==> src/rtl/sandbox_pkg.sv <==
// sandbox_pkg: opcodes, status bit indices and FSM encodings shared by the sandbox dispatch block
package sandbox_pkg;
   localparam logic [1:0] OP_QUERY  = 2'b00;
   localparam logic [1:0] OP_START  = 2'b01;
   localparam logic [1:0] OP_RESULT = 2'b10;
   localparam logic [1:0] OP_ABORT  = 2'b11;
   localparam int ST_OK      = 0;
   localparam int ST_DIDRUN  = 1;
   localparam int ST_SUCCESS = 2;
   localparam int ST_BUSY    = 3;
   localparam int ST_BADCH   = 4;
   localparam int ST_TIMEOUT = 5;
   localparam int ST_OP      = 6;
   typedef enum logic [2:0] {
      S_IDLE   = 3'd0,
      S_EXEC   = 3'd1,
      S_XMIT   = 3'd2,
      S_HOLD   = 3'd3,
      S_DONE   = 3'd4,
      S_WAITLO = 3'd5
   } stateT;
   // bit 2 of the indicator state is the LED itself
   typedef enum logic [2:0] {
      IND_IDLE  = 3'b000,
      IND_RISE1 = 3'b001,
      IND_FALL1 = 3'b010,
      IND_RISE2 = 3'b101,
      IND_FALL2 = 3'b110
   } indStateT;
endpackage

==> src/rtl/sandbox_indicator.sv <==
// sandbox_indicator: stretches a start pulse into one full slowClock period on the LED
module sandbox_indicator
   import sandbox_pkg::*;
(
   input  logic masterClock,
   input  logic reset,
   input  logic slowClock,
   input  logic trigger,
   output logic led
);
   indStateT state, nextState;
   logic [2:0] slowSync;
   logic rise, fall;
   assign rise = slowSync[1] & ~slowSync[2];
   assign fall = ~slowSync[1] & slowSync[2];
   assign led  = state[2];
   always_ff @(posedge masterClock)
      if (reset) begin
         state    <= IND_IDLE;
         slowSync <= '0;
      end else begin
         state    <= nextState;
         slowSync <= {slowSync[1:0], slowClock};
      end
   always_comb begin
      nextState = state;
      case (state)
         IND_IDLE:  nextState = trigger ? IND_RISE1 : IND_IDLE;
         IND_RISE1: nextState = rise ? IND_FALL1 : IND_RISE1;
         IND_FALL1: nextState = fall ? IND_RISE2 : IND_FALL1;
         IND_RISE2: nextState = rise ? IND_FALL2 : IND_RISE2;
         IND_FALL2: nextState = fall ? IND_IDLE : IND_FALL2;
         default:   nextState = IND_IDLE;
      endcase
   end
endmodule

==> src/rtl/sandbox_dispatch.sv <==
// sandbox_dispatch: host command front end for N_ENG engines; SANDBOX_WATCHDOG_EN adds busy timeouts
module sandbox_dispatch
   import sandbox_pkg::*;
#(
   parameter int N_ENG   = 4,
   parameter int DATA_W  = 32,
   parameter int TIMEOUT = 1000000
) (
   input  logic                      masterClock,
   input  logic                      reset,
   input  logic                      slowClock,
   input  logic                      dataReceived,
   input  logic [7:0]                control,
   input  logic [DATA_W-1:0]         inputData,
   output logic                      clearDR,
   output logic                      transmitData,
   output logic [7:0]                status,
   output logic [DATA_W-1:0]         outputData,
   output logic                      rxIndicator,
   output logic [N_ENG-1:0]          engStart,
   output logic [DATA_W-1:0]         engArg,
   input  logic [N_ENG-1:0]          engBusy,
   input  logic [N_ENG-1:0]          engDidRun,
   input  logic [N_ENG-1:0]          engSuccess,
   input  logic [N_ENG*DATA_W-1:0]   engResult
);
   stateT state, nextState;
   logic [7:0] ctlQ, stNext;
   logic [DATA_W-1:0] argQ, dataNext;
   logic [DATA_W-1:0] resultArr [16];
   logic [15:0] busyX, didRunX, successX, timedOut;
   logic [1:0] op;
   logic [3:0] ch;
   logic chOk, busyBit, startOk, unusedBits;
   assign op         = ctlQ[1:0];
   assign ch         = ctlQ[7:4];
   assign unusedBits = ^ctlQ[3:2];
   assign busyX      = 16'(engBusy);
   assign didRunX    = 16'(engDidRun);
   assign successX   = 16'(engSuccess);
   assign chOk       = {28'd0, ch} < 32'(N_ENG);
   assign busyBit    = chOk & busyX[ch];
   assign startOk    = op == OP_START && chOk && !busyBit;
   // unused channel slots read as zero so any 4-bit channel can index safely
   for (genvar c = 0; c < 16; c++) begin : gRes
      if (c < N_ENG) begin : gUse
         assign resultArr[c] = engResult[c*DATA_W +: DATA_W];
      end else begin : gZero
         assign resultArr[c] = '0;
      end
   end
`ifdef SANDBOX_WATCHDOG_EN
   localparam int CW = $clog2(TIMEOUT + 1);
   logic abortClr;
   assign abortClr = state == S_EXEC && op == OP_ABORT;
   for (genvar c = 0; c < 16; c++) begin : gDog
      if (c < N_ENG) begin : gCnt
         logic [CW-1:0] count;
         logic expired;
         always_ff @(posedge masterClock)
            if (reset) begin
               count   <= '0;
               expired <= 1'b0;
            end else begin
               count   <= !engBusy[c] ? '0 : count == CW'(TIMEOUT) ? count : count + CW'(1);
               expired <= abortClr ? 1'b0 : (engBusy[c] && count == CW'(TIMEOUT - 1)) ? 1'b1 : expired;
            end
         assign timedOut[c] = expired;
      end else begin : gNone
         assign timedOut[c] = 1'b0;
      end
   end
`else
   logic unusedTimeout;
   assign unusedTimeout = |32'(TIMEOUT);
   assign timedOut      = '0;
`endif
   always_comb begin
      stNext             = '0;
      stNext[ST_OK]      = chOk && (op != OP_START || !busyBit);
      stNext[ST_DIDRUN]  = chOk & didRunX[ch];
      stNext[ST_SUCCESS] = chOk & successX[ch];
      stNext[ST_BUSY]    = busyBit;
      stNext[ST_BADCH]   = !chOk;
      stNext[ST_TIMEOUT] = chOk & timedOut[ch];
      stNext[ST_OP +: 2] = op;
      dataNext           = (op == OP_RESULT && chOk) ? resultArr[ch] : '0;
   end
   always_comb begin
      nextState = state;
      case (state)
         S_IDLE:   nextState = dataReceived ? S_EXEC : S_IDLE;
         S_EXEC:   nextState = S_XMIT;
         S_XMIT:   nextState = S_HOLD;
         S_HOLD:   nextState = S_DONE;
         S_DONE:   nextState = S_WAITLO;
         S_WAITLO: nextState = dataReceived ? S_WAITLO : S_IDLE;
         default:  nextState = S_IDLE;
      endcase
   end
   always_ff @(posedge masterClock)
      if (reset) begin
         state        <= S_IDLE;
         ctlQ         <= '0;
         argQ         <= '0;
         clearDR      <= 1'b0;
         transmitData <= 1'b0;
         status       <= 8'h00;
         outputData   <= '0;
         engStart     <= '0;
         engArg       <= '0;
      end else begin
         state    <= nextState;
         engStart <= '0;
         if (state == S_IDLE && dataReceived) begin
            ctlQ <= control;
            argQ <= inputData;
         end
         if (state == S_EXEC) begin
            status     <= stNext;
            outputData <= dataNext;
            if (startOk) begin
               engStart <= N_ENG'(1) << ch;
               engArg   <= argQ;
            end
         end
         if (state == S_XMIT) transmitData <= 1'b1;
         if (state == S_DONE) clearDR <= 1'b1;
         if (state == S_WAITLO && !dataReceived) begin
            transmitData <= 1'b0;
            clearDR      <= 1'b0;
         end
      end
   sandbox_indicator uIndicator (
      .masterClock (masterClock),
      .reset       (reset),
      .slowClock   (slowClock),
      .trigger     (state == S_EXEC && startOk),
      .led         (rxIndicator)
   );
endmodule

==> config.mk <==
export PLATFORM = ihp-sg13g2
export DESIGN_NAME = sandbox_dispatch
export DESIGN_NICKNAME = d
export VERILOG_FILES = /design/src/rtl/sandbox_pkg.sv /design/src/rtl/sandbox_indicator.sv /design/src/rtl/sandbox_dispatch.sv
export SDC_FILE = /design/constraint.sdc
export NUM_CORES = 1
export LEC_CHECK = 0
export ABC_AREA = 1
export BUFFER_PORTS_ARGS = -buffer_cell sg13g2_buf_2
export CAP_MARGIN = 25
export CORE_MARGIN = 17
export CORE_UTILIZATION = 56
export CTS_CLUSTER_DIAMETER = 100
export DETAILED_ROUTE_END_ITERATION = 10
export GPL_ROUTABILITY_DRIVEN = 0
export GPL_TIMING_DRIVEN = 0
export PLACE_DENSITY_LB_ADDON = 0.08
export SLEW_MARGIN = 20
export SYNTH_ARGS = -nofsm -noshare
export SYNTH_HDL_FRONTEND = slang
export SYNTH_HIERARCHICAL = 1
export SYNTH_SLANG_ARGS = --single-unit
==> constraint.sdc <==
create_clock -name masterClock -period 2.61 [get_ports masterClock]
set_input_delay 0 -clock masterClock [delete_from_list [all_inputs] [get_ports masterClock]]
set_output_delay 0 -clock masterClock [all_outputs]
set_load 0.02 [all_outputs]
Word level (Yosys, flattened, before mapping)
Memory sizes are Yosys's and may differ from the RTL's. A register that Yosys moved wholly into a read port is not among the register bits.
Cells that the tools add are included.
- magnitude comparators: 3
- equality and inequality tests: 12
- shift-type cells: 1
- muxes and demuxes: 22
- bitwise gates (word level): 11
- reductions and logical operators: 16
- operator list (operator ; count):
    $bmux W32 S4 ; 1
    $mux W32 ; 3
    $pmux W3 S6 ; 1
    $pmux W3 S5 ; 1
    $bmux W1 S4 ; 3
    $eq A3 B3 Y1 const B ; 4
    $eq A3 B2 Y1 const B ; 3
    $mux W3 ; 3
    $mux W4 ; 2
    $logic_and A1 B1 Y1 ; 7
    $and A1 B1 Y1 ; 6
    $eq A3 B1 Y1 const B ; 2
    $logic_not A3 Y1 ; 2
    $mux W1 ; 6
    $ge A5 B5 Y1 const B ; 1
    $lt A4 B5 Y1 const B ; 1
    $not A4 Y5 ; 1
    $lt A4 B3 Y1 const B ; 1
    $mux W2 ; 2
    $not A1 Y1 ; 4
    $shl A1 B4 Y4 const A ; 1
    $logic_not A1 Y1 ; 3
    $reduce_or A3 Y1 ; 1
    $eq A2 B1 Y1 const B ; 1
    other kinds (5) ; 5
- bits in registers: 127
- memory bits (read-only): 16
- input port bits: 184
- word-level logic and storage cells: 77
- memories kept: 1
- memories (name ; words ; bits a word ; read ports ; clocked after memory_dff ; write ports ; RTL line ; source):
    (name not given) ; 16 ; 1 ; 1 ; 1 ; 0 ; sandbox_dispatch.sv:85 ; stNext[ST_TIMEOUT] = chOk & timedOut[ch];

Longest topological paths before layout
Gate-level depths: netlist of run 1.
- depth after elaboration: 8
- mapped depth: 13
- mapped depth without buffers: 10

Hierarchy
The synthesis of run 1 kept the hierarchy.
- modules (own cells, without submodules) (module ; times used ; cells each ; area an instance (sq um) ; sequential area each (sq um)):
    sandbox_dispatch ; 1 ; 829 ; 11572.2 ; 5780.7
    sandbox_indicator ; 1 ; 34 ; 566.1 ; 293.9

Worst setup path after synthesis of run 1
OpenSTA, ideal clock, no wires.
- kind: reg-to-reg
- start point: register state[0] (netlist name)
- end point: register uIndicator.state[0]
- setup time: 123 ps
- data arrival time: 963 ps
- path slack: 1524 ps
- stages on the path, launching flop included: 13
- path buffers: 2
- clock period less this slack: 1086 ps
- cells stage by stage: dfrbpq_1 -> inv_2 -> nor3_2 -> inv_4 -> nor2_2 -> buf_4 -> nand2_2 -> inv_4 -> buf_8 -> inv_1 -> nor2_1 -> a22oi_1 -> a21oi_1
- RTL lines (item ; RTL line ; source):
    end signal, assigned ; sandbox_indicator.sv:22 ; state <= nextState;
    end, declared ; sandbox_indicator.sv:11 ; indStateT state, nextState;

Final worst setup path of run 1
- start point: register ctlQ[4]
- end point: register uIndicator.state[0]
- word-level cells in the longest chain between the ends: 8
- elaborated cells between the ends (all ways): 10
- ends and longest elaborated chain (item ; RTL line ; source):
    start, declared ; sandbox_dispatch.sv:28 ; logic [7:0] ctlQ, stNext;
    start signal, assigned ; sandbox_dispatch.sv:116 ; ctlQ <= control;
    $bmux W1 S4 ; sandbox_dispatch.sv:42 ; assign busyBit = chOk & busyX[ch];
    $mux W1 (not written as such) ; sandbox_dispatch.sv:42 ;
    $and A1 B1 Y1 ; sandbox_dispatch.sv:42 ;
    $logic_not A1 Y1 ; sandbox_dispatch.sv:43 ; assign startOk = op == OP_START && chOk && !busyBit;
    $logic_and A1 B1 Y1 * ; sandbox_dispatch.sv:43 ;
    $logic_and A1 B1 Y1 * ; sandbox_dispatch.sv:138 ; .trigger (state == S_EXEC && startOk),
    $mux W1 * ; sandbox_indicator.sv:28 ; IND_IDLE: nextState = trigger ? IND_RISE1 : IND_IDLE;
    $pmux W3 S5 * ; sandbox_indicator.sv:27 ; case (state)
Every way passes the cells marked *; elsewhere a longest branch is shown, timed or not. The select of a mux whose other input is x is not followed.
A chain may end at the register's enable or synchronous reset.

==> impl_metrics.csv, run 1 <==
group,metric,value,unit
global_routing,gr-total-overflow,0,
route,ant_nets,0,
floorplan,die_w,181.2,microns
floorplan,nWellTaps,0,
floorplan,initial_utilization,57.53,%
clock_tree,clk_path_buf_depth,3,
floorplan,rows,38,
global_routing,grt_pass1_wl,64020,microns
sta,fmax,452.7,MHz
yosys,syn_area,12140,sq um
power_and_ir_drop,p_total,6416,uW
floorplan,die_area,32840,sq um
clock_tree,cts_tree,"done",
yosys,syn_area_per_cell,14.07,sq um
route,vias,8578,
cells_and_area,nNetsFinal,1647,
placed_design,dp_hpwl,26710,microns
power_and_ir_drop,powerDensity,336.0,nW/um^2
route,drt-pass1-iter-count,5,
global_routing,grt_pass1_vias,8298,
sta,fin_setup_tns,0,ps
clock_tree,htree_levels,5,
route,drt_iter0_drc,956,
clock_tree,cts_inserted_buffers,49,
global_routing,grt_max_degree,17,
setup_path,criticalPathCategory,"reg -> reg",
floorplan,ios,263,
sta,slew_headroom,88.57,%
setup_path,crit_path_start_kind,"register",
power_and_ir_drop,swShare,21.73,%
setup_path,crit_fanout,8,
cells_and_area,layout-drive-gt1-share,24.10,%
yosys,seq_area_frac_synth,50.04,%
clock_tree,cts_sinks,124,
yosys,synth-seq-cells,124,
yosys,synth_warnings,4,
cells_and_area,multi_input_area,4893,sq um
sta,final_max_slew_viol_count,0,
route,via_per_inst,5.855,
placed_design,io_buffers,259,
power_and_ir_drop,p_seq_share,43.3,%
route,drc_errors,0,
setup_path,worstPathArrival,2440,ps
power_and_ir_drop,clock_power_share,40.5,%
clock_tree,cts_root_buffer,"buf_8",
power_and_ir_drop,p_sw,1394,uW
hold_path,hold_path.class,"in -> reg",
sta,drv_fanout,1,
clock_tree,post-cts-setup-buffers,0,
yosys,synthFlopType,"dfrbpq_1",
clock_tree,insertion_delay,370,ps
run_status,status,"finished with violations",
cells_and_area,seq_area,6075,sq um
cells_and_area,antenna_cells,0,
cells_and_area,area_delta_synth_final,57.34,%
sta,worst_pin_slew,286.6,ps
route,routedWlPerCell,29.55,microns
power_and_ir_drop,vdd_drop_max,9019,uV
power_and_ir_drop,p_int,5022,uW
flow_run,maxCapViolCount,0,
cells_and_area,fillCellCount,610,
clock_tree,cts.clk_slew.worst_paths,30,ps
setup_path,worstPathRequired,2840,ps
floorplan,fp.dieH,181.2,microns
route,routed_wl,43300,microns
run_status,violations,"max-fanout violations",
sta,finalHoldViolCount,0,
global_routing,grt_antenna_before_repair,0,
sta,rsz0062_at_grt,"false",
global_routing,grt_usage,17.36,%
yosys,syn-instance-count,863,
floorplan,coreArea,21100,sq um
yosys,yosysUniqueCellTypes,26,
power_and_ir_drop,p_leak,0.3209,uW
sta,finalSetupViolations,0,
sta,fin_crit,2209,ps
sta,skew,11.75,ps
setup_path,end_kind,"register",
sta,fin_crit_sh,84.63,%
power_and_ir_drop,power_frac_comb,16.3,%
## power groups by stage
| stage | clock network (uW) | registers, uW | logic (uW) |
|---|---|---|---|
| final | 2600 | 2780 | 1040 |
| after global routing | 2680 | 2780 | 1130 |
| after CTS | 2540 | 2770 | 962 |
| after detailed placement | 0 | 2790 | 762 |
| after global placement | 0 | 2780 | 694 |
| after floorplan | 0 | 2800 | 425 |
## what timing repair did
action | CTS | global route
hold buffers | 108 | 0
gates resized for setup | 0 | 0
endpoints found under the hold margin | 82 | 0
## through the flow
step,utilization (%),cell area [sq um],std cells,hold WS (ps),setup WS [ps]
2_1_floorplan,-,13020,985,52.78,1524
3_3_place_gp,72.87,15370,1244,160.4,1323
3_5_place_dp,74.93,15810,1304,160.7,734.3
4_1_cts,90.52,19100,1465,2.389,597.3
5_1_grt,90.52,19100,1465,31.93,234.8
6_report,90.52,19100,1465,9.042,401.2
## final cells by class
class                      count  area share [%]
sequential                   124           31.81
multi-input combinational    585           25.62
timing repair buffer         427           23.82
clock buffer                  49           7.876
tie                          125           4.750
buffer                        63           3.316
inverter                      88           2.698
clock inverter                 4          0.1140
## layer usage
layer   GRT usage (%)  routed length (microns)  up-vias
Metal1              -                        -     3942
Metal2          47.00                    22030     4026
Metal5              0                       49        -
Metal3          23.26                    16600      598
Metal4          2.413                     4621       12
## sequential cells by signal (all words and copies together), names as in the netlist
name,cells
engArg,32
status,7
uIndicator/slowSync,3
outputData,32
uIndicator/state,3
transmitData,1
ctlQ,6
state,3
clearDR,1
argQ,32
engStart,4
## synthesized netlist by cell type (2+ instances only)
| master | instances | area share (%) |
|---|---|---|
| a21oi_1 | 117 | 8.7 |
| buf_1 | 41 | 2.5 |
| buf_2 | 12 | 0.90 |
| buf_8 | 9 | 1.7 |
| dfrbpq_1 | 124 | 50 |
| inv_1 | 80 | 3.6 |
| inv_2 | 4 | 0.24 |
| inv_4 | 3 | 0.27 |
| nand2_1 | 150 | 9.0 |
| nand2_2 | 6 | 0.54 |
| nand2b_1 | 34 | 2.5 |
| nand2b_2 | 3 | 0.36 |
| nand3_1 | 39 | 2.9 |
| nor2_1 | 107 | 6.4 |
| nor2_2 | 5 | 0.45 |
| nor2b_1 | 4 | 0.30 |
| nor3_1 | 5 | 0.37 |
| o21ai_1 | 111 | 8.3 |
| tiehi | 2 | 0.12 |
## worst max-delay path, cell delays in order, from the launching register on
cell and delay, ps:
dfrbpq_1 210, buf_8 90, buf_1 240, inv_8 50, buf_1 170, nand2_1 90, nand3_1 190, nand2_1 110
buf_8 100, nand2_2 60, inv_4 70, buf_8 90, buf_1 160, inv_1 80, nor2_1 80, a22oi_1 120
a21oi_1 130
## worst paths after layout
| kind | depth (start not counted) | from | slack (ps) | end |
|---|---|---|---|---|
| setup / recovery | 16 | ctlQ[4] | 400 | uIndicator/state[0] |
| hold / removal | 5 | engBusy[2] | 9 | status[3] |
| setup reg to reg | 16 | ctlQ[4] | 400 | uIndicator/state[0] |
| hold reg to reg | 1 | uIndicator/slowSync[0] | 270 | uIndicator/slowSync[1] |
## logic make-up (layout without fill, tap and decap cells)
kind of cell | count (synthesis) | in the layout | share of synthesized area (%)
AO/OA/AOI/OAI | 230 | 230 | 17.23
other | 3 | 125 | 0.1794
AND/OR/NAND/NOR | 355 | 355 | 23.08
buffers and inverters | 151 | 631 | 9.462
flip-flops | 124 | 124 | 50.04
## cell usage in the layout (no fill, tap or decap), types with 5 or more instances in the layout
master | Yosys | layout
dfrbpq_1 | 124 | 124
nor2_1 | 107 | 107
nor2_2 | 5 | 5
buf_1 | 41 | 101
inv_1 | 80 | 84
nand2b_1 | 34 | 34
nor3_1 | 5 | 5
o21ai_1 | 111 | 111
buf_2 | 12 | 271
nand2_1 | 150 | 150
tiehi | 2 | 124
buf_8 | 9 | 42
nand3_1 | 39 | 39
a21oi_1 | 117 | 117
dlygate4sd3_1 | 0 | 108
buf_16 | 0 | 16
nand2_2 | 6 | 6
Note: power is estimated with default switching activity, not from simulation.
==> run 2, diff against run 1 <==
Settings changed: ABC_AREA 1 to 0, CORE_UTILIZATION 56 to 51.
Clock period 2.61 ns to 2.07 ns, I/O delays scaled along.
==> run 2 against run 1 <==
  * The run still ends with max-fanout violations unresolved
  * Count of clock-buffer cells in the layout stayed put
  * First-iteration DRC count decreased by 56%
  * Wire length shrank 28%
  * Utilization down 8.3 points
  * Non-clock buffer count fell by 40
==> impl_metrics.csv, run 2 <==
group,metric,value,unit
run_status,status,"finished with violations",
run_status,violations,"max-fanout violations",
cells_and_area,fillCellCount,774,
setup_path,criticalPathCategory,"reg -> reg",
sta,worst_pin_slew,449.8,ps
floorplan,nWellTaps,0,
cells_and_area,nNetsFinal,1324,
setup_path,r2r_cells,8,
floorplan,die_w,183.7,microns
sta,finalHoldViolCount,0,
route,drt_iter0_drc,420,
sta,finalSetupViolations,0,
yosys,synth_warnings,4,
setup_path,critical_path.endpoint,"outputData[22]",
setup_path,end_kind,"register",
floorplan,fp.dieH,183.7,microns
global_routing,grt_usage,12.46,%
route,routed_wl,31260,microns
yosys,yosysUniqueCellTypes,28,
setup_path,r2r_end,"outputData[22]",
yosys,synth-seq-cells,124,
yosys,synth_area_leaders,"dfrbpq_1, mux4_1, nor2b_1",
setup_path,crit_path_start_kind,"register",
sta,fin_crit,1818,ps
sta,fmax,550.0,MHz
route,routedWlPerCell,27.37,microns
placed_design,dp_hpwl,22800,microns
clock_tree,cts_sinks,124,
global_routing,grt_pass1_vias,6389,
yosys,syn_area_per_cell,20.14,sq um
route,drc_errors,0,
sta,slew_headroom,82.06,%
setup_path,worstPathArrival,2060,ps
clock_tree,htree_levels,5,
setup_path,crit_fanout,8,
yosys,yosys.area.top_type,"dfrbpq_1",
cells_and_area,layout_commonest_cell,"buf_2",
floorplan,coreArea,22010,sq um
setup_path,crit_path_start,"ctlQ[4]",
global_routing,gr-total-overflow,0,
route,vias,6071,
floorplan,die_area,33730,sq um
yosys,seq_area_frac_synth,53.19,%
setup_path,worstPathRequired,2310,ps
sta,skew,4.739,ps
route,drt-pass1-iter-count,4,
cells_and_area,layout-drive-gt1-share,29.33,%
sta,fin_crit_sh,87.83,%
clock_tree,cts_root_buffer,"buf_8",
clock_tree,post-cts-setup-buffers,0,
clock_tree,cts_tree,"done",
sta,fin_setup_tns,0,ps
cells_and_area,antenna_cells,0,
clock_tree,insertion_delay,360,ps
global_routing,grt_max_degree,17,
route,via_per_inst,5.316,
global_routing,grt_pass1_wl,47120,microns
hold_path,hold_path.class,"in -> reg",
yosys,synth_most_common_cell,"dfrbpq_1",
sta,final_max_slew_viol_count,0,
floorplan,initial_utilization,51.90,%
route,ant_nets,0,
floorplan,rows,39,
power_and_ir_drop,vdd_drop_max,8253,uV
yosys,synthTopCellsByCount,"dfrbpq_1, nand2_1, nor2b_1, nor2_1, a21oi_1",
sta,rsz0062_at_grt,"false",
cells_and_area,area_delta_synth_final,58.35,%
clock_tree,clk_path_buf_depth,3,
yosys,syn-instance-count,567,
clock_tree,cts.clk_slew.worst_paths,20,ps
yosys,syn_area,11420,sq um
power_and_ir_drop,p_leak,0.4227,uW
cells_and_area,reg.largest.list,"argQ: 32 flops, engArg: 32 flops, outputData: 32 flops",
floorplan,ios,263,
sta,drv_fanout,1,
setup_path,r2r-start,"ctlQ[4]",
power_and_ir_drop,powerDensity,414.5,nW/um^2
clock_tree,cts_inserted_buffers,49,
placed_design,io_buffers,259,
global_routing,grt_antenna_before_repair,0,
flow_run,maxCapViolCount,0,
yosys,synth_top_area_share,53.19,%
cells_and_area,utilization,82.18,%
yosys,synthFlopType,"dfrbpq_1",
cells_and_area,final_cell_mix,"buf_2, dfrbpq_1, tiehi, dlygate4sd3_1, nand2_1",
setup_path,r2r_slack,250,ps
==> run 2: cell types whose count changed after synthesis, sizes merged, moves of 38 or more <==
cell / change
nand2: -72
nand3: -39
nor2: -67
a22oi: +38
a21oi: -73
nor2b: +72
inv: -83
o21ai: -109
==> run 2: layout make-up <==
| type | instances | area (sq um) | area share, % |
|---|---|---|---|
| timing repair buffer | 400 | 4253 | 23.52 |
| multi-input combinational | 385 | 4703 | 26.00 |
| buffer | 50 | 582.4 | 3.220 |
| clock buffer | 49 | 1504 | 8.317 |
| clock inverter | 4 | 21.77 | 0.1204 |
| tie | 125 | 907.2 | 5.016 |
| sequential | 124 | 6075 | 33.59 |
| inverter | 5 | 39.92 | 0.2207 |
==> run 2: cells by family after synthesis <==
| group | count (synthesis) | share of synthesized area (%) |
|---|---|---|
| compound gates | 85 | 7.359 |
| simple gates | 231 | 16.79 |
| buf+inv | 55 | 5.449 |
| xor+xnor | 2 | 0.2542 |
| other cells | 3 | 0.1907 |
| mux | 67 | 16.76 |
| flops | 124 | 53.19 |
==> run 2: per-layer routing <==
metal / global-route usage (%) / up-vias / wire length (microns)
Metal1: - / 3131 / -
Metal2: 33.86 / 2748 / 17310
Metal3: 17.66 / 192 / 12650
Metal4: 0.2126 / 0 / 1300
Metal5: 0 / - / 0
==> run 2: critical path: stages, from the launching register on <==
cell and delay [ps]:
dfrbpq_1 180, buf_2 100, buf_4 110, buf_1 290, buf_2 200, buf_1 330, mux4_1 330, a22oi_1 100
nor2_1 60
==> run 2: what timing repair did <==
item,in CTS,in global routing
endpoints found under the hold margin,72,1
gates resized for setup,0,0
hold buffers,95,2
==> run 2: worst min path at each step <==
stage | start | cells past startpoint | end
after floorplan | reset | 1 | uIndicator/state[1]
after global placement | slowClock | 2 | uIndicator/slowSync[0]
after detailed placement | slowClock | 2 | uIndicator/slowSync[0]
after CTS | engResult[5] | 4 | outputData[5]
after global routing | engResult[10] | 4 | outputData[10]
final | engResult[125] | 4 | outputData[29]
==> run 2: power by group <==
part / switching (uW) / internal [uW] / total (uW)
Clock: 906 / 2290 / 3200
Sequential: 33.3 / 3380 / 3420
Combinational: 382 / 499 / 881
Total: 1320 / 6170 / 7500
==> run 2: stage by stage <==
step | std cells | setup WS [ps] | area, sq um | hold WS [ps] | power (uW)
CTS | 1140 | 305.0 | 18050 | 0.1004 | 7491
floorplan | 689 | 861.4 | 12310 | 52.72 | 3883
finish | 1142 | 251.8 | 18090 | 12.70 | 7496
global placement | 948 | 714.8 | 14660 | 158.4 | 4097
detailed placement | 992 | 315.1 | 14980 | 159.6 | 4157
global route | 1142 | 181.5 | 18090 | 0.1576 | 7731
==> run 3, diff against run 2 <==
Settings changed: MAX_ROUTING_LAYER set to Metal4.
==> run 3 against run 2 <==
  * The run still ends with max-fanout violations unresolved
  * Critical path type unchanged
  * Total power hardly changed
  * Combinational power about the same
  * Highest routed layer unchanged
  * Die area unchanged
  * Design area is the same
  * Register-to-register slack hardly changed
  * Utilization is the same
  * Non-clock buffer count stayed put
==> impl_metrics.csv, run 3 (same netlist as run 2, synthesis figures left out) <==
group,metric,value,unit
run_status,status,"finished with violations",
run_status,violations,"max-fanout violations",
cells_and_area,area_delta_synth_final,58.35,%
route,via_per_inst,5.284,
sta,skew,5.573,ps
floorplan,nWellTaps,0,
power_and_ir_drop,p_leak,0.4227,uW
flow_run,maxCapViolCount,0,
floorplan,coreArea,22010,sq um
floorplan,fp.dieH,183.7,microns
cells_and_area,reg.largest.list,"argQ: 32 flops, engArg: 32 flops, outputData: 32 flops",
global_routing,grt_pass1_wl,47300,microns
setup_path,worstPathRequired,2310,ps
floorplan,rows,39,
placed_design,dp_hpwl,22800,microns
cells_and_area,antenna_cells,0,
cells_and_area,layout_commonest_cell,"buf_2",
hold_path,hold_path.class,"in -> reg",
sta,fmax,546.8,MHz
sta,final_max_slew_viol_count,0,
clock_tree,cts_sinks,124,
route,drt_iter0_drc,448,
clock_tree,cts_inserted_buffers,49,
cells_and_area,final_cell_mix,"buf_2, dfrbpq_1, tiehi, dlygate4sd3_1, nand2_1",
route,drt-pass1-iter-count,4,
sta,drv_fanout,1,
sta,whs,14.03,ps
floorplan,die_w,183.7,microns
placed_design,dp.cells,992,
clock_tree,htree_levels,5,
global_routing,grt_usage,17.30,%
setup_path,worstPathArrival,2070,ps
setup_path,end_kind,"register",
setup_path,criticalPathCategory,"reg -> reg",
global_routing,grt_max_degree,17,
sta,rsz0062_at_grt,"false",
power_and_ir_drop,vdd_drop_max,8233,uV
route,drc_errors,0,
power_and_ir_drop,p_total,7498,uW
floorplan,initial_utilization,51.90,%
route,routedWlPerCell,27.37,microns
setup_path,crit_fanout,8,
setup_path,r2r_slack,240,ps
clock_tree,ctsResizeCount,0,
clock_tree,cts.clk_slew.worst_paths,20,ps
clock_tree,insertion_delay,360,ps
cells_and_area,layout-drive-gt1-share,29.33,%
sta,finalSetupViolations,0,
floorplan,ios,263,
floorplan,die_area,33730,sq um
clock_tree,cts_root_buffer,"buf_8",
sta,fin_crit,1829,ps
clock_tree,cts_tree,"done",
global_routing,grt_pass1_vias,6427,
sta,fin_crit_sh,88.35,%
sta,fin_setup_tns,0,ps
route,routed_wl,31260,microns
setup_path,crit_path_start_kind,"register",
global_routing,grt_antenna_before_repair,0,
route,vias,6034,
placed_design,io_buffers,259,
sta,worst_pin_slew,446.6,ps
route,ant_nets,0,
sta,slew_headroom,82.19,%
global_routing,gr-total-overflow,0,
clock_tree,clk_path_buf_depth,3,
power_and_ir_drop,powerDensity,414.6,nW/um^2
cells_and_area,nNetsFinal,1324,
sta,finalHoldViolCount,0,
cells_and_area,instances_no_fill,1142,
==> run 3: layout make-up <==
class                           count  area, sq um
Sequential cell                   124         6075
Multi-Input combinational cell    385         4703
Timing Repair Buffer              400         4253
Fill cell                         774         3921
Clock buffer                       49         1504
Tie cell                          125        907.2
Buffer                             50        582.4
Inverter                            5        39.92
Clock inverter                      4        21.77
==> run 3: metrics by stage <==
stage / cell area, sq um / util [%] / setup WS [ps]
6_report: 18090 / 82.18 / 241.1
3_5_place_dp: 14980 / 68.05 / 315.1
3_3_place_gp: 14660 / 66.60 / 714.8
5_1_grt: 18090 / 82.18 / 181.3
2_1_floorplan: 12310 / - / 861.4
4_1_cts: 18050 / 82.03 / 305.0
==> run 3: final timing paths <==
path	start	end	cells after the start
hold / removal	engResult[125]	outputData[29]	4
hold reg to reg	uIndicator/slowSync[0]	uIndicator/slowSync[1]	1
setup / recovery	ctlQ[4]	outputData[22]	8
setup reg to reg	ctlQ[4]	outputData[22]	8
==> run 3: repair_timing <==
item                                   in CTS  in global routing
setup buffers                               0                  0
endpoints found under the hold margin      72                  1
hold buffers                               95                  2
==> run 3: power breakdown <==
part	switching (uW)	internal [uW]
clock	906	2290
sequential	33.7	3380
combinational	383	499
==> run 3: critical path: stages, from the launching register on <==
cell and delay [ps]:
dfrbpq_1 180, buf_2 100, buf_4 110, buf_1 290
buf_2 200, buf_1 340, mux4_1 330, a22oi_1 110
nor2_1 60
==> run 3: metal layers <==
layer	up-vias	GRT usage, %	wire (microns)
Metal1	3127	-	-
Metal2	2733	33.98	17530
Metal3	174	17.62	12640
Metal4	0	0.2126	1092
Metal5	-	-	0
